<file path="config.mk">
export PLATFORM = ihp-sg13g2
export DESIGN_NAME = fuzz_vec_driver_flat
export DESIGN_NICKNAME = d
export VERILOG_FILES = /design/src/rtl/fuzz_vec_driver_pkg.sv /design/src/rtl/fuzz_vec_driver_if.sv /design/src/rtl/fuzz_vec_driver_resp_ser.sv /design/src/rtl/fuzz_vec_driver.sv /design/src/flat_wrapper.sv
export SDC_FILE = /design/constraint.sdc
export NUM_CORES = 1
export LEC_CHECK = 0
export BUFFER_PORTS_ARGS = -buffer_cell sg13g2_buf_2
export CAP_MARGIN = 10
export CORE_AREA = 18 18 287 290
export CTS_CLUSTER_DIAMETER = 200
export CTS_CLUSTER_SIZE = 7
export DETAILED_ROUTE_END_ITERATION = 10
export DIE_AREA = 0 0 305 308
export PLACE_DENSITY = 0.76
export SETUP_SLACK_MARGIN = 0.5
export SLEW_MARGIN = 30
export SYNTH_ARGS = -nofsm -noshare
export SYNTH_HDL_FRONTEND = slang
export SYNTH_SLANG_ARGS = --single-unit
export TNS_END_PERCENT = 100
</file>
<file path="constraint.sdc">
create_clock -name clkin -period 26.3 [get_ports clkin]
set_clock_uncertainty 0.05 [all_clocks]
set_input_delay 1.315 -clock clkin [delete_from_list [all_inputs] [get_ports clkin]]
set_output_delay 1.315 -clock clkin [all_outputs]
set_load 0.01 [all_outputs]
</file>
<file path="src/rtl/fuzz_vec_driver_pkg.sv">
// Shared types and defaults for the fuzz-harness vector driver.
// Optional feature macro: FUZZ_VEC_DRV_PARITY_EN (adds m_parity on the response stream).
package fuzz_vec_pkg;

  typedef enum logic [1:0] {
    LOAD = 2'd0,
    HOLD = 2'd1,
    RESP = 2'd2
  } state_t;

  localparam int DEF_WORD_W = 32;
  localparam int DEF_VEC_W  = 96;

  // Number of stream words that make up one vector.
  function automatic int calc_nw(input int vec_w, input int word_w);
    return vec_w / word_w;
  endfunction

endpackage

</file>
<file path="src/rtl/fuzz_vec_driver_if.sv">
// Stimulus and response stream bundle between the host link and the vector driver.
// Optional feature macro: FUZZ_VEC_DRV_PARITY_EN (adds m_parity).
interface fuzz_vec_driver_if #(
  parameter int WORD_W = 32
);

  logic              s_valid;
  logic              s_ready;
  logic [WORD_W-1:0] s_data;
  logic              m_valid;
  logic              m_ready;
  logic [WORD_W-1:0] m_data;
  logic              m_last;
`ifdef FUZZ_VEC_DRV_PARITY_EN
  logic              m_parity;
`endif

`ifdef FUZZ_VEC_DRV_PARITY_EN
  modport slave  (input  s_valid, s_data, m_ready,
                  output s_ready, m_valid, m_data, m_last, m_parity);
  modport master (output s_valid, s_data, m_ready,
                  input  s_ready, m_valid, m_data, m_last, m_parity);
`else
  modport slave  (input  s_valid, s_data, m_ready,
                  output s_ready, m_valid, m_data, m_last);
  modport master (output s_valid, s_data, m_ready,
                  input  s_ready, m_valid, m_data, m_last);
`endif

endinterface

</file>
<file path="src/rtl/fuzz_vec_driver_resp_ser.sv">
// Capture register plus serializer: latches the DUT result vector on cap_en_i and
// returns it LSB word first with registered valid/data/last (and parity when enabled).
// Optional feature macro: FUZZ_VEC_DRV_PARITY_EN.
module fuzz_vec_resp_ser
  import fuzz_vec_pkg::*;
#(
  parameter int WORD_W = DEF_WORD_W,
  parameter int VEC_W  = DEF_VEC_W
) (
  input  logic              clkin,
  input  logic              rst,
  input  logic              cap_en_i,
  input  logic [VEC_W-1:0]  vec_i,
  input  logic              m_ready_i,
  output logic              m_valid_o,
  output logic [WORD_W-1:0] m_data_o,
  output logic              m_last_o,
`ifdef FUZZ_VEC_DRV_PARITY_EN
  output logic              m_parity_o,
`endif
  output logic              done_o
);

  localparam int NW = calc_nw(VEC_W, WORD_W);
  localparam int IW = (NW > 1) ? $clog2(NW) : 1;

  logic [VEC_W-1:0]  cap_q,   cap_d;
  logic [IW-1:0]     idx_q,   idx_d;
  logic              valid_q, valid_d;
  logic [WORD_W-1:0] data_q,  data_d;
  logic              last_q,  last_d;
`ifdef FUZZ_VEC_DRV_PARITY_EN
  logic              par_q,   par_d;
`endif
  logic              hs;

  assign hs     = valid_q & m_ready_i;
  assign done_o = hs & last_q;

  // Next-state for capture, word index and the registered response word.
  always_comb begin
    cap_d   = cap_q;
    idx_d   = idx_q;
    valid_d = valid_q;
    data_d  = data_q;
    last_d  = last_q;
    if (cap_en_i) begin
      cap_d   = vec_i;
      idx_d   = '0;
      valid_d = 1'b1;
      data_d  = vec_i[0 +: WORD_W];
      last_d  = (NW == 1);
    end else if (hs) begin
      if (last_q) begin
        idx_d   = '0;
        valid_d = 1'b0;
        last_d  = 1'b0;
      end else begin
        idx_d  = idx_q + 1'b1;
        data_d = cap_q[int'(idx_d) * WORD_W +: WORD_W];
        last_d = (idx_d == IW'(NW - 1));
      end
    end
`ifdef FUZZ_VEC_DRV_PARITY_EN
    par_d = ~^data_d;
`endif
  end

  // Response state registers; everything clears asynchronously on reset.
  always_ff @(posedge clkin or posedge rst) begin
    if (rst) begin
      cap_q   <= '0;
      idx_q   <= '0;
      valid_q <= 1'b0;
      data_q  <= '0;
      last_q  <= 1'b0;
`ifdef FUZZ_VEC_DRV_PARITY_EN
      par_q   <= 1'b0;
`endif
    end else begin
      cap_q   <= cap_d;
      idx_q   <= idx_d;
      valid_q <= valid_d;
      data_q  <= data_d;
      last_q  <= last_d;
`ifdef FUZZ_VEC_DRV_PARITY_EN
      par_q   <= par_d;
`endif
    end
  end

  assign m_valid_o  = valid_q;
  assign m_data_o   = data_q;
  assign m_last_o   = last_q;
`ifdef FUZZ_VEC_DRV_PARITY_EN
  assign m_parity_o = par_q;
`endif

endmodule

</file>
<file path="src/rtl/fuzz_vec_driver.sv">
// Fuzz-harness vector driver: assembles clock/data vectors from a word stream,
// applies both to the DUT on one edge, holds them HOLD_CYCLES edges, then
// captures and streams back the DUT result vector.
// Optional feature macro: FUZZ_VEC_DRV_PARITY_EN (m_parity on the response stream).
module fuzz_vec_driver
  import fuzz_vec_pkg::*;
#(
  parameter int WORD_W      = DEF_WORD_W,
  parameter int VEC_W       = DEF_VEC_W,
  parameter int HOLD_CYCLES = 2
) (
  input  logic              clkin,
  input  logic              rst,
  fuzz_vec_driver_if.slave  bus,
  output logic [VEC_W-1:0]  dut_clkin_data,
  output logic [VEC_W-1:0]  dut_in_data,
  input  logic [VEC_W-1:0]  dut_out_data
);

  localparam int NW     = calc_nw(VEC_W, WORD_W);
  localparam int NWORDS = 2 * NW;
  localparam int CW     = $clog2(NWORDS);
  localparam int HW     = 8;

  state_t             state_q, state_d;
  logic [CW-1:0]      wcnt_q,  wcnt_d;
  logic [HW-1:0]      hold_q,  hold_d;
  logic [2*VEC_W-1:0] shadow_q, shadow_d;
  logic [VEC_W-1:0]   clkv_q,  clkv_d;
  logic [VEC_W-1:0]   datv_q,  datv_d;

  logic s_ready;
  logic accept;
  logic last_word;
  logic cap_en;
  logic resp_done;

  assign accept    = bus.s_valid & s_ready;
  assign last_word = (wcnt_q == CW'(NWORDS - 1));

  // FSM state register.
  always_ff @(posedge clkin or posedge rst) begin
    if (rst) state_q <= LOAD;
    else     state_q <= state_d;
  end

  // FSM next-state: apply on the final stimulus word, capture at end of hold,
  // return to loading after the last response handshake.
  always_comb begin
    state_d = state_q;
    unique case (state_q)
      LOAD:    if (accept && last_word)              state_d = HOLD;
      HOLD:    if (hold_q == HW'(HOLD_CYCLES - 1))   state_d = RESP;
      RESP:    if (resp_done)                        state_d = LOAD;
      default:                                       state_d = LOAD;
    endcase
  end

  // FSM outputs: stimulus ready only while loading and out of reset; capture strobe.
  always_comb begin
    s_ready = 1'b0;
    cap_en  = 1'b0;
    unique case (state_q)
      LOAD:    s_ready = ~rst;
      HOLD:    cap_en  = (hold_q == HW'(HOLD_CYCLES - 1));
      default: ;
    endcase
  end

  // Datapath next-state: shadow fill, atomic vector apply, hold counting.
  always_comb begin
    shadow_d = shadow_q;
    wcnt_d   = wcnt_q;
    hold_d   = hold_q;
    clkv_d   = clkv_q;
    datv_d   = datv_q;
    if (accept) begin
      shadow_d[int'(wcnt_q) * WORD_W +: WORD_W] = bus.s_data;
      if (last_word) begin
        wcnt_d = '0;
        hold_d = '0;
        clkv_d = shadow_d[0 +: VEC_W];
        datv_d = shadow_d[VEC_W +: VEC_W];
      end else begin
        wcnt_d = wcnt_q + 1'b1;
      end
    end
    if ((state_q == HOLD) && !cap_en) begin
      hold_d = hold_q + 1'b1;
    end
  end

  // Datapath registers; DUT vectors persist until the next apply.
  always_ff @(posedge clkin or posedge rst) begin
    if (rst) begin
      shadow_q <= '0;
      wcnt_q   <= '0;
      hold_q   <= '0;
      clkv_q   <= '0;
      datv_q   <= '0;
    end else begin
      shadow_q <= shadow_d;
      wcnt_q   <= wcnt_d;
      hold_q   <= hold_d;
      clkv_q   <= clkv_d;
      datv_q   <= datv_d;
    end
  end

  assign bus.s_ready    = s_ready;
  assign dut_clkin_data = clkv_q;
  assign dut_in_data    = datv_q;

  fuzz_vec_resp_ser #(
    .WORD_W (WORD_W),
    .VEC_W  (VEC_W)
  ) u_resp_ser (
    .clkin      (clkin),
    .rst        (rst),
    .cap_en_i   (cap_en),
    .vec_i      (dut_out_data),
    .m_ready_i  (bus.m_ready),
    .m_valid_o  (bus.m_valid),
    .m_data_o   (bus.m_data),
    .m_last_o   (bus.m_last),
`ifdef FUZZ_VEC_DRV_PARITY_EN
    .m_parity_o (bus.m_parity),
`endif
    .done_o     (resp_done)
  );

endmodule

</file>
<file path="src/flat_wrapper.sv">
// flat-port wrapper written by rule: the top's interface ports become plain ports
module fuzz_vec_driver_flat import fuzz_vec_pkg::*;
#(
  parameter int WORD_W      = DEF_WORD_W,
  parameter int VEC_W       = DEF_VEC_W,
  parameter int HOLD_CYCLES = 2
)
  (clkin, rst, dut_clkin_data, dut_in_data, dut_out_data, bus_s_valid, bus_s_data, bus_m_ready, bus_s_ready, bus_m_valid, bus_m_data, bus_m_last);
  fuzz_vec_driver_if #(.WORD_W(WORD_W)) bus_i ();
  input  logic clkin;
  input  logic rst;
  output logic [VEC_W-1:0] dut_clkin_data;
  output logic [VEC_W-1:0] dut_in_data;
  input  logic [VEC_W-1:0] dut_out_data;
  input wire logic [$bits(bus_i.s_valid)-1:0] bus_s_valid;
  input wire logic [$bits(bus_i.s_data)-1:0] bus_s_data;
  input wire logic [$bits(bus_i.m_ready)-1:0] bus_m_ready;
  output wire logic [$bits(bus_i.s_ready)-1:0] bus_s_ready;
  output wire logic [$bits(bus_i.m_valid)-1:0] bus_m_valid;
  output wire logic [$bits(bus_i.m_data)-1:0] bus_m_data;
  output wire logic [$bits(bus_i.m_last)-1:0] bus_m_last;
  assign bus_i.s_valid = bus_s_valid;
  assign bus_i.s_data = bus_s_data;
  assign bus_i.m_ready = bus_m_ready;
  assign bus_s_ready = bus_i.s_ready;
  assign bus_m_valid = bus_i.m_valid;
  assign bus_m_data = bus_i.m_data;
  assign bus_m_last = bus_i.m_last;
  fuzz_vec_driver #(.WORD_W(WORD_W), .VEC_W(VEC_W), .HOLD_CYCLES(HOLD_CYCLES)) u_core (.clkin(clkin), .rst(rst), .bus(bus_i), .dut_clkin_data(dut_clkin_data), .dut_in_data(dut_in_data), .dut_out_data(dut_out_data));
endmodule
</file>
<file path="ihp-sg13g2_excerpts/config.mk">
# Some lines of ihp-sg13g2/config.mk
# A value set with ?= is a default, which the design's own settings replace.
export DONT_USE_CELLS += \
sg13g2_lgcp_1 \
sg13g2_sighold \
sg13g2_slgcp_1 \
sg13g2_dfrbp_2
export MIN_ROUTING_LAYER    ?= Metal2
export MAX_ROUTING_LAYER    ?= Metal5
</file>
<file path="ihp-sg13g2_excerpts/tech.lef">
# Some lines of ihp-sg13g2/lef/sg13g2_tech.lef
LAYER Metal2
  TYPE ROUTING ;
  DIRECTION VERTICAL ;
  PITCH 0.48 ;
  WIDTH 0.20 ;
END Metal2
LAYER Metal3
  TYPE ROUTING ;
  DIRECTION HORIZONTAL ;
  PITCH 0.42 ;
  WIDTH 0.20 ;
END Metal3
LAYER Metal4
  TYPE ROUTING ;
  DIRECTION VERTICAL ;
  PITCH 0.48 ;
  WIDTH 0.20 ;
END Metal4
LAYER Metal5
  TYPE ROUTING ;
  DIRECTION HORIZONTAL ;
  PITCH 0.42 ;
  WIDTH 0.20 ;
END Metal5
# Some lines of ihp-sg13g2/lef/sg13g2_stdcell.lef
SITE CoreSite
  CLASS CORE ;
  SIZE 0.48 BY 3.78 ;
END CoreSite
</file>
<file path="ihp-sg13g2_excerpts/setRC.tcl">
# Some lines of ihp-sg13g2/setRC.tcl
# kohm/um and pF/um, for estimates until the routed wires are extracted.
set_layer_rc -layer Metal2 -resistance 2.53519E-03 -capacitance 1.69121E-04
set_layer_rc -layer Metal3 -resistance 1.54329E-03 -capacitance 1.82832E-04
set_layer_rc -layer Metal4 -resistance 6.31424E-04 -capacitance 1.66454E-04
set_layer_rc -layer Metal5 -resistance 6.84051E-04 -capacitance 8.57431E-05
set_wire_rc -signal -resistance 2.07259E-03 -capacitance 1.73072E-04
set_wire_rc -clock -resistance 2.48603E-03 -capacitance 1.44812E-04
</file>
<file path="ihp-sg13g2_excerpts/cells.lib">
/* Excerpt of the cell library that the flow read, with its values unchanged. Cells: for some kinds
   of gate, the type with the most instances after synthesis of the first run. Some cells of the
   worst setup path after layout of the first run are included. Some of that path's arcs have their
   delay table, with only the index points near the path's slews and loads. Where several tables fit
   an arc's edges, the slowest sets its delay; tables that set no delay on this path are left out.
   Everything else is left out. */
/* ihp-sg13g2/lib/sg13g2_stdcell_typ_1p20V_25C.lib */
library (sg13g2_stdcell_typ_1p20V_25C) {
  delay_model : table_lookup;
  capacitive_load_unit (1,pf);
  leakage_power_unit : "1pW";
  time_unit : "1ns";
  voltage_unit : "1V";
  nom_temperature : 25;
  nom_voltage : 1.2;
  operating_conditions (sg13g2_stdcell_typ_1p20V_25C) {
    process : 1;
    temperature : 25;
    voltage : 1.2;
  }
  lu_table_template (TIMING_DELAY_7x7ds1) {
    variable_1 : input_net_transition;
    variable_2 : total_output_net_capacitance;
  }
  cell (sg13g2_buf_1) {
    area : 7.2576;
    cell_leakage_power : 110.317;
    pin (X) {
      direction : "output";
      function : "A";
    }
    pin (A) {
      direction : "input";
      capacitance : 0.00226339;
      rise_capacitance : 0.00229273;
      fall_capacitance : 0.00223405;
    }
  }
  cell (sg13g2_buf_2) {
    area : 9.072;
    pin (X) {
      direction : "output";
      function : "A";
      timing () {
        related_pin : "A";
        timing_sense : positive_unate;
        timing_type : combinational;
        cell_fall (TIMING_DELAY_7x7ds1) {
          index_1 ("0.0186, 0.0966, 0.174");
          index_2 ("0.001, 0.0468");
          values ( \
            "0.0610477, 0.122568", \
            "0.0973287, 0.160149", \
            "0.121182, 0.185907" \
          );
        }
      }
    }
    pin (A) {
      direction : "input";
      capacitance : 0.00261926;
      rise_capacitance : 0.002663;
      fall_capacitance : 0.00257552;
    }
  }
  cell (sg13g2_dfrbpq_1) {
    area : 48.9888;
    cell_leakage_power : 510.516;
    pin (Q) {
      direction : "output";
      function : "IQ";
    }
    pin (CLK) {
      direction : "input";
      capacitance : 0.00276968;
      rise_capacitance : 0.00296935;
      fall_capacitance : 0.00253673;
    }
    pin (D) {
      direction : "input";
      capacitance : 0.00141962;
      rise_capacitance : 0.00140953;
      fall_capacitance : 0.00142972;
    }
    pin (RESET_B) {
      direction : "input";
      capacitance : 0.00508666;
      rise_capacitance : 0.00509659;
      fall_capacitance : 0.00507838;
    }
    ff (IQ,IQN) {
      clear : "RESET_B'";
      clocked_on : "CLK";
      next_state : "D";
    }
  }
  cell (sg13g2_inv_1) {
    area : 5.4432;
    cell_leakage_power : 63.0032;
    pin (Y) {
      direction : "output";
      function : "!(A)";
    }
    pin (A) {
      direction : "input";
      capacitance : 0.00286745;
      rise_capacitance : 0.0029192;
      fall_capacitance : 0.00281571;
    }
  }
  cell (sg13g2_mux2_1) {
    area : 18.144;
    cell_leakage_power : 246.339;
    pin (X) {
      direction : "output";
      function : "(!S*A0)+(S*A1)";
      timing () {
        related_pin : "S";
        timing_sense : negative_unate;
        timing_type : combinational;
        when : "(A0 * !A1)";
        cell_rise (TIMING_DELAY_7x7ds1) {
          index_1 ("0.0966, 0.174, 0.3294");
          index_2 ("0.001, 0.0234, 0.039");
          values ( \
            "0.148863, 0.218209, 0.261906", \
            "0.169573, 0.238893, 0.282511", \
            "0.198968, 0.268352, 0.312032" \
          );
        }
      }
    }
    pin (A0) {
      direction : "input";
      capacitance : 0.00278055;
      rise_capacitance : 0.00282301;
      fall_capacitance : 0.00273808;
    }
    pin (A1) {
      direction : "input";
      capacitance : 0.00288461;
      rise_capacitance : 0.0029269;
      fall_capacitance : 0.00284232;
    }
    pin (S) {
      direction : "input";
      capacitance : 0.00505031;
      rise_capacitance : 0.00509659;
      fall_capacitance : 0.00500403;
    }
  }
  cell (sg13g2_nand4_1) {
    area : 10.8864;
    pin (Y) {
      direction : "output";
      function : "!(A*B*C*D)";
      timing () {
        related_pin : "C";
        timing_sense : negative_unate;
        timing_type : combinational;
        cell_fall (TIMING_DELAY_7x7ds1) {
          index_1 ("0.174, 0.3294, 0.6408");
          index_2 ("0.001, 0.0234, 0.039");
          values ( \
            "0.122763, 0.31317, 0.436788", \
            "0.149237, 0.359991, 0.487556", \
            "0.184844, 0.43981, 0.57861" \
          );
        }
      }
    }
    pin (A) {
      direction : "input";
      capacitance : 0.00287103;
      rise_capacitance : 0.00290247;
      fall_capacitance : 0.00283958;
    }
    pin (B) {
      direction : "input";
      capacitance : 0.00301034;
      rise_capacitance : 0.00310698;
      fall_capacitance : 0.00291369;
    }
    pin (C) {
      direction : "input";
      capacitance : 0.00302907;
      rise_capacitance : 0.00313842;
      fall_capacitance : 0.00291972;
    }
    pin (D) {
      direction : "input";
      capacitance : 0.00299934;
      rise_capacitance : 0.00312127;
      fall_capacitance : 0.00287742;
    }
  }
  cell (sg13g2_nor3_2) {
    area : 16.3296;
    pin (Y) {
      direction : "output";
      function : "!(A+B+C)";
      timing () {
        related_pin : "C";
        timing_sense : negative_unate;
        timing_type : combinational;
        cell_rise (TIMING_DELAY_7x7ds1) {
          index_1 ("0.0186, 0.0966, 0.174");
          index_2 ("0.001, 0.0468, 0.078");
          values ( \
            "0.0462979, 0.253526, 0.390759", \
            "0.0695274, 0.282839, 0.420789", \
            "0.0837911, 0.313448, 0.451341" \
          );
        }
      }
    }
    pin (A) {
      direction : "input";
      capacitance : 0.00575969;
      rise_capacitance : 0.00569391;
      fall_capacitance : 0.00582547;
    }
    pin (B) {
      direction : "input";
      capacitance : 0.0057518;
      rise_capacitance : 0.00575015;
      fall_capacitance : 0.00575344;
    }
    pin (C) {
      direction : "input";
      capacitance : 0.00557185;
      rise_capacitance : 0.00574315;
      fall_capacitance : 0.00540054;
    }
  }
}
</file>
Cells and area after synthesis of the first run, for the excerpt's cell types

Instances and area:

| cell type                     | count | area (um^2) |
|---|---|---|
| mux2_1                        | 512   | 9289.7 |
| dfrbpq_1                      | 497   | 24347.4 |
| buf_1                         | 57    | 413.7 |
| buf_2                         | 40    | 362.9 |
| inv_1                         | 39    | 212.3 |
| nand4_1                       | 3     | 32.7 |
| nor3_2                        | 1     | 16.3 |
| types not in the excerpt (24) | 150   | 1758.2 |
| total                         | 1299  | 36433.2 |

Slew, load and delay along the final worst setup path of the first run

With extracted wires. A load is pins plus wire; the timer also models wire resistance, so a delay can differ from the table's value at that load.

Path type: input port to flip-flop
Input arrival: 1.3150 ns

Arcs:

| cell type | pins   | transitions  | wire delay to the input (ns) | input slew (ns) | fanout | load (pF) | arc delay (ns) | output arrival (ns) |
|---|---|---|---|---|---|---|---|---|
| buf_2     | A to X | fall to fall | 0.0001                       | 0.0002          | 2      | 0.0095    | 0.0638         | 1.3789 |
| nor3_2    | C to Y | fall to rise | 0.0001                       | 0.0266          | 6      | 0.0281    | 0.1715         | 1.5505 |
| nand4_1   | C to Y | rise to fall | 0.0004                       | 0.2050          | 7      | 0.0344    | 0.4102         | 1.9611 |
| buf_1     | A to X | fall to fall | 0.0002                       | 0.4001          | 7      | 0.0395    | 0.2400         | 2.2013 |
| buf_1     | A to X | fall to fall | 0.0006                       | 0.1300          | 8      | 0.0510    | 0.2123         | 2.4143 |
| buf_1     | A to X | fall to fall | 0.0012                       | 0.1626          | 8      | 0.0488    | 0.2165         | 2.6320 |
| buf_1     | A to X | fall to fall | 0.0012                       | 0.1562          | 8      | 0.0513    | 0.2198         | 2.8529 |
| buf_1     | A to X | fall to fall | 0.0014                       | 0.1640          | 8      | 0.0480    | 0.2153         | 3.0696 |
| buf_1     | A to X | fall to fall | 0.0009                       | 0.1537          | 7      | 0.0448    | 0.2052         | 3.2757 |
| buf_1     | A to X | fall to fall | 0.0010                       | 0.1440          | 6      | 0.0360    | 0.1832         | 3.4599 |
| buf_1     | A to X | fall to fall | 0.0004                       | 0.1174          | 7      | 0.0508    | 0.2087         | 3.6690 |
| mux2_1    | S to X | fall to rise | 0.0004                       | 0.1617          | 1      | 0.0048    | 0.1782         | 3.8476 |

Arrival: 3.8477 ns
Required time: 26.5350 ns
Setup slack: 22.6873 ns

==> reports/metrics.yaml, run 1 <==
worst_setup_path:
  path_common_cell: "buf_1"
  cpPeakStageDelay_ns: 0.41
  arrival_ns: 3.85
  cp_data_required_time_ns: 26.53
  reg2reg_depth: 11
  crit_chain: "buf_2, nor3_2, nand4_1, buf_1, buf_1, buf_1, buf_1, buf_1, buf_1, buf_1, buf_1, mux2_1"
  crit_type: "input port to flip-flop"
  reg2reg_to: "u_core.dut_clkin_data[55]$_DFFE_PP0P_"
  critPathSlowestCell: "nand4_1"
  cp_max_fo: 8
  worstSetupStartpointType: "input port"
  r2r_slack_ns: 23.43
  timing.rr.start: "u_core.state_q[0]$_DFFE_PP0P_"
  end_kind: "flip-flop"
run_status:
  outcome: "finished with violations"
  violations: "fanout limit"
clocking:
  cts_setup_buffers: 0
  htree_levels: 4
  cts_tree: "done"
  root_buffer: "buf_8"
  path_clk_slew_ns: 0.02
  clock_latency_ns: 0.41
  clock-sinks: 497
  postCtsHoldBufs: 0
  cts_resized: 0
  clock_path_buffers: 3
  cts_buffers: 88
grt:
  grt_pass1_wl_um: 103000
  grt_pass1_vias: 13000
  antenna_found_initial: 0
  grt.overflow.total: 0
  grt_max_degree: 17
  track_usage_pct: 9.43
logic_synthesis:
  syn_area_mm2: 0.0364
  synthMuxAreaShare_pct: 25.5
  syn_inst: 1299
  yosys_warnings: 1
  synth.area.top_cells: "dfrbpq_1 (67%), mux2_1 (25%), a221oi_1 (1.3%)"
  ys_ff_latch: 497
  synth_ff_type: "dfrbpq_1"
  synth_top_area_share_pct: 66.8
  synth.net_count: 1431
  synthTopCellsByCount: "mux2_1 (512), dfrbpq_1 (497), buf_1 (57)"
  synth_most_common_cell: "mux2_1"
  avgSynthCellArea_um2: 28.0
  synth-simple-area-share_pct: 1.42
  yosysSeqAreaShare_pct: 66.8
  synth_xor_area_share_pct: 0.159
  synth_compound_area_share_pct: 2.53
  synth_top_area_cell: "dfrbpq_1"
  synth_comb_area_leader: "multiplexers"
  ys_types: 31
placement:
  place_hpwl_um: 52500
  pre_cts_ws_ns: 22.29
  io_buffers: 358
  place.gp.congestion: 0.591
hold_path:
  hold-path-cell-count: 1
  hold_class: "flip-flop to flip-flop"
  hp-start: "u_core.shadow_q[46]$_DFFE_PP0P_"
  whs_endpoint: "u_core.dut_clkin_data[46]$_DFFE_PP0P_"
final_layout:
  layout.nets: 1943
  syn2layout_area_growth_pct: 21.5
  nFillCells: 3181
  drive_gt1_share_pct: 25.2
  diodes: 0
timing:
  fin_tns_setup_ns: 0
  slew_violations: 0
  fanout_violations: 1
  setup_viol: 0
  setup_ws_ns: 22.69
  finalCritPeriodShare_pct: 13.7
  fin_crit_ns: 3.61
  fmax_mhz: 277
  tightest_slew_ns: 0.514
  hold_violations: 0
  maxSlewHeadroom_pct: 79.5
  rsz0062_at_grt: "false"
power:
  peakVddDrop_mv: 1.33
  p_leak_nw: 2130
  power.density_mw_per_mm2: 41.4
  finalPower_mw: 1.83
floorplan:
  core_area_mm2: 0.0720
  ioPinCount: 359
  die_w_um: 305
  die_area_mm2: 0.0939
  die_y_um: 308
  tap_cells: 0
  rows: 71
  start_util_pct: 50.6
run:
  cap_violations: 0
detailed_routing:
  finalWirelength_um: 68900
  via_count: 11600
  drc: 0
  drtIter0Drc: 443
  viasPerCell: 6.41
  ant_nets: 0
  detail_route.wl_per_cell_um: 37.9
  first_pass_iters: 4
-- critical path: cells and delay by family --
kind | cells | cell delay (ns)
buffers and inverters | 9 | 1.77
and+or+nand+nor | 2 | 0.58
muxes | 1 | 0.18
-- how the worst max path moves through the flow --
stage | startpoint | slack (ns) | depth (start not counted) | endpoint
after floorplan | rst | 16.38 | 1 | u_core.dut_clkin_data[0]$_DFFE_PP0P_
after global placement | rst | 22.44 | 12 | u_core.dut_clkin_data[86]$_DFFE_PP0P_
after detailed placement | rst | 22.29 | 12 | u_core.dut_in_data[52]$_DFFE_PP0P_
after CTS | rst | 22.72 | 12 | u_core.dut_clkin_data[55]$_DFFE_PP0P_
after global routing | rst | 22.47 | 12 | u_core.dut_clkin_data[55]$_DFFE_PP0P_
final | rst | 22.69 | 12 | u_core.dut_clkin_data[55]$_DFFE_PP0P_
-- registers in the layout (all words and copies together) (netlist names) --
signal	flops
u_core.shadow_q	160
u_core.wcnt_q	3
u_core.dut_in_data	96
u_core.dut_clkin_data	96
u_core.u_resp_ser.idx_q	2
u_core.state_q	2
u_core.hold_q	8
u_core.u_resp_ser.cap_q	96
u_core.u_resp_ser.m_data_o	32
u_core.u_resp_ser.m_last_o	1
u_core.u_resp_ser.m_valid_o	1
-- per-layer routing --
layer | wire [µm] | track usage, %
Metal5 | 20 | 0
Metal4 | 412 | 0
Metal3 | 33300 | 16.2
Metal2 | 35200 | 22.1
-- cells by family after synthesis --
kind of cell	after synthesis
compound gates	80
xor+xnor	4
buf+inv	154
flops	497
mux	512
simple gates	52
-- cells in the final DEF, fill, tap and decap left out, types with 2 or more instances in the layout --
cell | netlist | layout
nand3_1 | 9 | 9
nand2b_1 | 2 | 2
inv_1 | 39 | 39
nor3_1 | 2 | 2
buf_16 | 0 | 96
a21oi_1 | 35 | 35
nand4_1 | 3 | 3
xnor2_1 | 2 | 2
and4_1 | 2 | 2
and3_1 | 2 | 2
nor2b_1 | 3 | 3
buf_2 | 40 | 358
or2_1 | 2 | 2
nor4_1 | 2 | 2
nand2_1 | 9 | 9
dfrbpq_1 | 497 | 497
buf_1 | 57 | 179
a21o_1 | 5 | 5
xor2_1 | 2 | 2
nor2_1 | 6 | 6
mux2_1 | 512 | 512
a221oi_1 | 33 | 33
o21ai_1 | 7 | 7
nand3b_1 | 3 | 3
or4_1 | 2 | 2
-- cell type report --
type	count	area, µm²	share of cell area [%]
clock buffers	97	4380	9.89
flip-flops and latches	497	24300	55.0
repair buffers	537	4550	10.3
inverters	39	212	0.479
multi-input cells	648	10800	24.4
-- report_power, final --
| part | total (mW) | internal [mW] | switching (mW) |
|---|---|---|---|
| sequential | 1.03 | 1.03 | 0.00323 |
| combinational | 0.0313 | 0.0120 | 0.0191 |
| clock | 0.770 | 0.532 | 0.237 |
-- per-stage QoR --
step	utilization (%)	instance area (µm²)	instances	hold slack [ns]
CTS	61.5	44300	1818	0.249
finish	61.5	44300	1818	0.259
global placement	55.4	39900	1721	0.250
floorplan	-	36400	1299	0.231
detailed placement	55.4	39900	1721	0.255
global route	61.5	44300	1818	0.265
Note: power is estimated with default switching activity, not from simulation.
==> run 2: changes to the inputs <==
Clock period 26.3 ns to 3.4 ns, I/O delays scaled along.
==> reports/metrics.yaml, run 2 (same netlist as run 1, synthesis figures left out) <==
run_status:
  outcome: "finished with violations"  # unchanged
  violations: "fanout limit"  # unchanged
final_layout:
  layout_commonest_cell: "mux2_1"  # unchanged
  layout_common_cells: "mux2_1 (512), dfrbpq_1 (497), buf_2 (365), buf_1 (178), dlygate4sd3_1 (132)"  # was mux2_1 (512), dfrbpq_1 (497), buf_2 (358), buf_1 (179), buf_16 (96)
  top_register: "u_core.shadow_q"  # unchanged
  syn2layout_area_growth_pct: 27.6  # was 21.5%
  post-route-util_pct: 64.6  # was 61.5%
  layout.nets: 2081  # was 1943
  nFillCells: 2983  # was 3181
  final_design_area_no_fill_mm2: 0.0465  # was 0.0443 mm²
  largest_reg_flops: 160  # unchanged
  drive_gt1_share_pct: 23.8  # was 25.2%
  diodes: 0  # unchanged
  fin_cells: 1956  # was 1818
clocking:
  cts_setup_buffers: 0  # unchanged
  clock_path_buffers: 3  # unchanged
  postCtsHoldBufs: 132  # was 0
  cts_buffers: 88  # unchanged
  htree_levels: 4  # unchanged
  path_clk_slew_ns: 0.02  # about the same
  cts_tree: "done"  # unchanged
  clock-sinks: 497  # unchanged
  root_buffer: "buf_8"  # unchanged
  clock_latency_ns: 0.41  # about the same
  cts_resized: 0  # unchanged
run:
  cap_violations: 0  # unchanged
timing:
  finalCritPeriodShare_pct: 64.6
  setup_viol: 0  # unchanged
  tightest_slew_ns: 0.441  # was 0.514 ns
  maxSlewHeadroom_pct: 82.4  # was 79.5%
  slew_violations: 0  # unchanged
  fanout_violations: 1  # unchanged
  fmax_mhz: 455
  hold_violations: 0  # unchanged
  fin_tns_setup_ns: 0  # unchanged
  rsz0062_at_grt: "false"  # unchanged
  fin_crit_ns: 2.20
detailed_routing:
  finalWirelength_um: 73200  # was 68900 µm
  via_count: 12400  # was 11600
  first_pass_iters: 4  # unchanged
  detail_route.wl_per_cell_um: 37.4  # was 37.9 µm
  ant_nets: 0  # unchanged
  viasPerCell: 6.32  # was 6.41
  drtIter0Drc: 576  # was 443
  drc: 0  # unchanged
placement:
  dpl_cell_area_mm2: 0.0400  # was 0.0399 mm²
  io_buffers: 358  # unchanged
  dp_cells: 1727  # was 1721
  place.gp.congestion: 0.591  # about the same
  place_hpwl_um: 52300  # was 52500 µm
worst_setup_path:
  crit_chain: "nor4_1, nand4_1, nor2_1, buf_1, buf_1, buf_1, mux2_1"  # was buf_2, nor3_2, nand4_1, buf_1, buf_1, buf_1, buf_1, buf_1, buf_1, buf_1, buf_1, mux2_1
  end_kind: "flip-flop"  # unchanged
  r2r_slack_ns: 1.20  # was 23.43 ns
  critPathSlowestCell: "nor2_1"  # was nand4_1
  cp_max_fo: 8  # unchanged
  cp.buffers_inverters: 3  # was 9
  timing.rr.start: "u_core.hold_q[3]$_DFFE_PP0P_"  # was u_core.state_q[0]$_DFFE_PP0P_
  cp_data_required_time_ns: 3.63  # was 26.53 ns
  reg2reg_depth: 7  # was 11
  arrival_ns: 2.43  # was 3.85 ns
  cpPeakStageDelay_ns: 0.38  # was 0.41 ns
  crit_type: "flip-flop to flip-flop"  # was input port to flip-flop
  reg2reg_to: "u_core.u_resp_ser.cap_q[24]$_DFFE_PP0P_"  # was u_core.dut_clkin_data[55]$_DFFE_PP0P_
  cp_top_family: "simple AND/OR/NAND/NOR gates"  # was buffers and inverters
  worstSetupStartpointType: "flip-flop"  # was input port
  path_common_cell: "buf_1"  # unchanged
floorplan:
  start_util_pct: 50.6  # unchanged
  die_w_um: 305  # unchanged
  tap_cells: 0  # unchanged
  die_area_mm2: 0.0939  # unchanged
  core_area_mm2: 0.0720  # unchanged
  die_y_um: 308  # unchanged
  rows: 71  # unchanged
  ioPinCount: 359  # unchanged
hold_path:
  whs_endpoint: "u_core.hold_q[7]$_DFFE_PP0P_"  # was u_core.dut_clkin_data[46]$_DFFE_PP0P_
  hold_class: "flip-flop to flip-flop"  # unchanged
  hold-path-cell-count: 2  # was 1
  hp-start: "u_core.hold_q[7]$_DFFE_PP0P_"  # was u_core.shadow_q[46]$_DFFE_PP0P_
grt:
  grt_max_degree: 17  # unchanged
  antenna_found_initial: 0  # unchanged
  track_usage_pct: 10.1  # was 9.43%
  grt_pass1_wl_um: 110000  # was 103000 µm
  grt.overflow.total: 0  # unchanged
  grt_pass1_vias: 13800  # was 13000
power:
  finalPower_mw: 14.3  # was 1.83 mW
  p_sw_share_pct: 14.2  # was 14.1%
  power.density_mw_per_mm2: 307  # was 41.4 mW/mm²
  seqPwrFrac_pct: 55.9  # was 56.3%
  total_switching_power_mw: 2.03  # was 259 µW
  p_leak_nw: 2050  # was 2130 nW
  p_comb_share_pct: 2.4  # was 1.7%
  internal_power_mw: 12.3  # was 1.57 mW
  p_clk_share_pct: 41.7  # was 42.0%
  peakVddDrop_mv: 13.8  # was 1.33 mV
==> run 2: cell types whose count changed in the layout (fill, tap and decap cells not counted), sizes merged <==
| cell | before | now |
|---|---|---|
| buf | 634 | 640 |
| dlygate4sd3 | 0 | 132 |
==> run 2: how the worst max path moves through the flow <==
stage | from | depth (start not counted) | endpoint | slack, ns
global route | u_core.hold_q[4]$_DFFE_PP0P_ | 7 | u_core.u_resp_ser.cap_q[55]$_DFFE_PP0P_ | 1.05
floorplan | rst | 1 | u_core.dut_clkin_data[0]$_DFFE_PP0P_ | 0.84
global placement | u_core.hold_q[3]$_DFFE_PP0P_ | 7 | u_core.u_resp_ser.cap_q[55]$_DFFE_PP0P_ | 1.28
CTS | u_core.hold_q[3]$_DFFE_PP0P_ | 7 | u_core.u_resp_ser.cap_q[24]$_DFFE_PP0P_ | 1.20
detailed placement | u_core.hold_q[3]$_DFFE_PP0P_ | 7 | u_core.u_resp_ser.cap_q[55]$_DFFE_PP0P_ | 1.22
finish | u_core.hold_q[3]$_DFFE_PP0P_ | 7 | u_core.u_resp_ser.cap_q[24]$_DFFE_PP0P_ | 1.20
==> run 2: per-stage QoR <==
| stage | worst slack [ns] | hold slack, ns |
|---|---|---|
| 6_report | 1.20 | 0.258 |
| 5_1_grt | 1.05 | 0.220 |
| 4_1_cts | 1.20 | 0.226 |
| 3_5_place_dp | 1.22 | 0.254 |
| 3_3_place_gp | 1.28 | 0.252 |
| 2_1_floorplan | 0.839 | 0.231 |
==> run 2: worst reg2reg max path, stage by stage (launching register included) <==
cell	delay (ns)
dfrbpq_1	0.21
nor4_1	0.18
nand4_1	0.33
nor2_1	0.38
buf_1	0.24
buf_1	0.23
buf_1	0.25
mux2_1	0.21
==> run 2: power by group through the flow <==
stage          Clock, mW  Combinational (mW)  Sequential, mW
2_1_floorplan          0               0.111            8.08
3_3_place_gp           0               0.239            8.04
3_5_place_dp           0               0.243            8.05
4_1_cts             5.97               0.338            7.99
5_1_grt             6.20               0.369            7.99
6_report            5.95               0.343            7.99
==> run 2: metal layers <==
metal | part of all wire [%] | global-route usage, % | wire length [µm]
Metal2 | 53 | 24.6 | 38600
Metal3 | 46 | 16.5 | 33600
Metal4 | 1.3 | 0.0872 | 922
Metal5 | 0.019 | 0 | 14
==> run 2: cell type report <==
type	instances	area [µm²]	area share, %
Multi-Input combinational cell	648	10800	23.2
Inverter	39	218	0.468
Timing Repair Buffer	675	6760	14.5
Sequential cell	497	24300	52.4
Clock buffer	97	4380	9.42
==> run 3: changes to the inputs <==
Clock period 3.4 ns to 2.1 ns, I/O delays scaled along.
==> reports/metrics.yaml, run 3 (same netlist as run 1, synthesis figures left out) <==
run_status:
  outcome: "finished with violations"  # unchanged
  violations: "fanout limit"  # unchanged
worst_setup_path:
  arrival_ns: 1.76  # was 2.43 ns
  crit_type: "input port to flip-flop"  # was flip-flop to flip-flop
  cp_max_fo: 8  # unchanged
  cp_data_required_time_ns: 2.34  # was 3.63 ns
  end_kind: "flip-flop"  # unchanged
  worstSetupStartpointType: "input port"  # was flip-flop
  reg2reg_depth: 6  # was 7
  r2r_slack_ns: 0.59  # was 1.20 ns
timing:
  tightest_slew_ns: 0.282  # was 0.441 ns
  whs_ns: 0.206  # was 0.258 ns
  finalCritPeriodShare_pct: 72.1
  fin_crit_ns: 1.51
  rsz0062_at_grt: "false"  # unchanged
  slew_violations: 0  # unchanged
  setup_viol: 0  # unchanged
  maxSlewHeadroom_pct: 88.8  # was 82.4%
  hold_violations: 0  # unchanged
  fanout_violations: 1  # unchanged
  fin_tns_setup_ns: 0  # unchanged
  fmax_mhz: 660
floorplan:
  die_area_mm2: 0.0939  # unchanged
  core_area_mm2: 0.0720  # unchanged
  die_y_um: 308  # unchanged
  rows: 71  # unchanged
  tap_cells: 0  # unchanged
  ioPinCount: 359  # unchanged
  die_w_um: 305  # unchanged
  start_util_pct: 50.6  # unchanged
clocking:
  clock_path_buffers: 3  # unchanged
  clock-sinks: 497  # unchanged
  cts_tree: "done"  # unchanged
  path_clk_slew_ns: 0.02  # about the same
  htree_levels: 4  # unchanged
  clock_latency_ns: 0.41  # about the same
  cts_buffers: 88  # unchanged
  root_buffer: "buf_8"  # unchanged
detailed_routing:
  ant_nets: 0  # unchanged
  wl_metal3_um: 34900  # was 33600 µm
  metal4WireLength_um: 1370  # was 922 µm
  finalWirelength_um: 76600  # was 73200 µm
  detail_route.wl_per_cell_um: 38.6  # was 37.4 µm
  viasPerCell: 6.36  # was 6.32
  first_pass_iters: 4  # unchanged
  drtIter0Drc: 558  # was 576
  via_count: 12600  # was 12400
  wl_metal2_um: 40400  # was 38600 µm
  drc: 0  # unchanged
hold_path:
  hold-path-cell-count: 3  # was 2
  hold_class: "input port to flip-flop"  # was flip-flop to flip-flop
grt:
  grt_max_degree: 17  # unchanged
  antenna_found_initial: 0  # unchanged
  grt_pass1_vias: 13800  # about the same
  grt_pass1_wl_um: 114000  # was 110000 µm
  grt.overflow.total: 0  # unchanged
  track_usage_pct: 10.5  # was 10.1%
power:
  p_leak_nw: 2050  # about the same
  power.density_mw_per_mm2: 492  # was 307 mW/mm²
  peakVddDrop_mv: 6.72  # was 13.8 mV
final_layout:
  top_register: "u_core.shadow_q"  # unchanged
  layout_common_cells: "mux2_1 (512), dfrbpq_1 (497), buf_2 (385), buf_1 (169), dlygate4sd3_1 (131)"  # was mux2_1 (512), dfrbpq_1 (497), buf_2 (365), buf_1 (178), dlygate4sd3_1 (132)
  largest_reg_flops: 160  # unchanged
  layout_commonest_cell: "mux2_1"  # unchanged
  syn2layout_area_growth_pct: 29.0  # was 27.6%
  drive_gt1_share_pct: 25.8  # was 23.8%
  nFillCells: 2889  # was 2983
  diodes: 0  # unchanged
  layout.nets: 2111  # was 2081
run:
  cap_violations: 0  # unchanged
placement:
  io_buffers: 358  # unchanged
  place_hpwl_um: 53800  # was 52300 µm
  place.gp.congestion: 0.584  # was 0.591
[run 3: stage by stage]
stage | setup WS (ns) | instances | instance area [µm²] | utilization (%) | power (mW)
after CTS | 0.505 | 1979 | 46900 | 65.1 | 23.2
after global placement | 0.428 | 1749 | 40300 | 56.0 | 13.4
final | 0.586 | 1986 | 47000 | 65.3 | 23.1
after floorplan | 0.643 | 1299 | 36400 | - | 13.2
after global routing | 0.506 | 1986 | 47000 | 65.3 | 23.6
after detailed placement | 0.391 | 1749 | 40300 | 56.0 | 13.4
[run 3: timing repair]
| item | in CTS | in global routing |
|---|---|---|
| hold buffers | 131 | 0 |
| endpoints found under the setup margin | 177 | 209 |
| pin swaps | 2 | 5 |
| gates resized for setup | 7 | 18 |
| setup buffers | 2 | 7 |
| endpoints found under the hold margin | 326 | 0 |
[run 3: critical path: stages]
cell	delay (ns)
dlygate4sd3_1	0.38
buf_2	0.12
nor3_2	0.20
nand4_1	0.19
buf_4	0.15
buf_1	0.19
buf_1	0.23
mux2_1	0.17
[run 3: final cells by class]
cell class / count / area (µm²) / area share, %
Sequential cell: 497 / 24300 / 51.8
Multi-Input combinational cell: 648 / 10800 / 23.0
Timing Repair Buffer: 705 / 7250 / 15.4
Clock buffer: 97 / 4380 / 9.31
Inverter: 39 / 225 / 0.479
[run 3: worst paths after layout]
path	endpoint	from
worst max-delay path	u_core.dut_in_data[82]$_DFFE_PP0P_	rst
worst min-delay path	u_core.u_resp_ser.cap_q[74]$_DFFE_PP0P_	dut_out_data[74]
worst max register to register	u_core.u_resp_ser.m_data_o[23]$_DFFE_PP0P_	u_core.hold_q[3]$_DFFE_PP0P_
worst min register to register	u_core.dut_clkin_data[57]$_DFFE_PP0P_	u_core.shadow_q[57]$_DFFE_PP0P_
max in group asynchronous	u_core.dut_in_data[77]$_DFFE_PP0P_	rst
min in group asynchronous	u_core.dut_clkin_data[93]$_DFFE_PP0P_	rst
[run 3: where the power goes]
part | total [mW] | internal (mW) | switching [mW]
sequential | 12.9 | 12.9 | 0.0414
combinational | 0.572 | 0.287 | 0.284
clock | 9.63 | 6.66 | 2.97
total | 23.1 | 19.8 | 3.30
[run 3: routing by layer]
| metal | part of all wire, % | global-route usage (%) | up-vias |
|---|---|---|---|
| Metal3 | 46 | 17.0 | 175 |
| Metal5 | 0 | 0 | - |
| Metal2 | 53 | 25.7 | 6046 |
| Metal1 | - | - | 6407 |
| Metal4 | 1.8 | 0.303 | 0 |
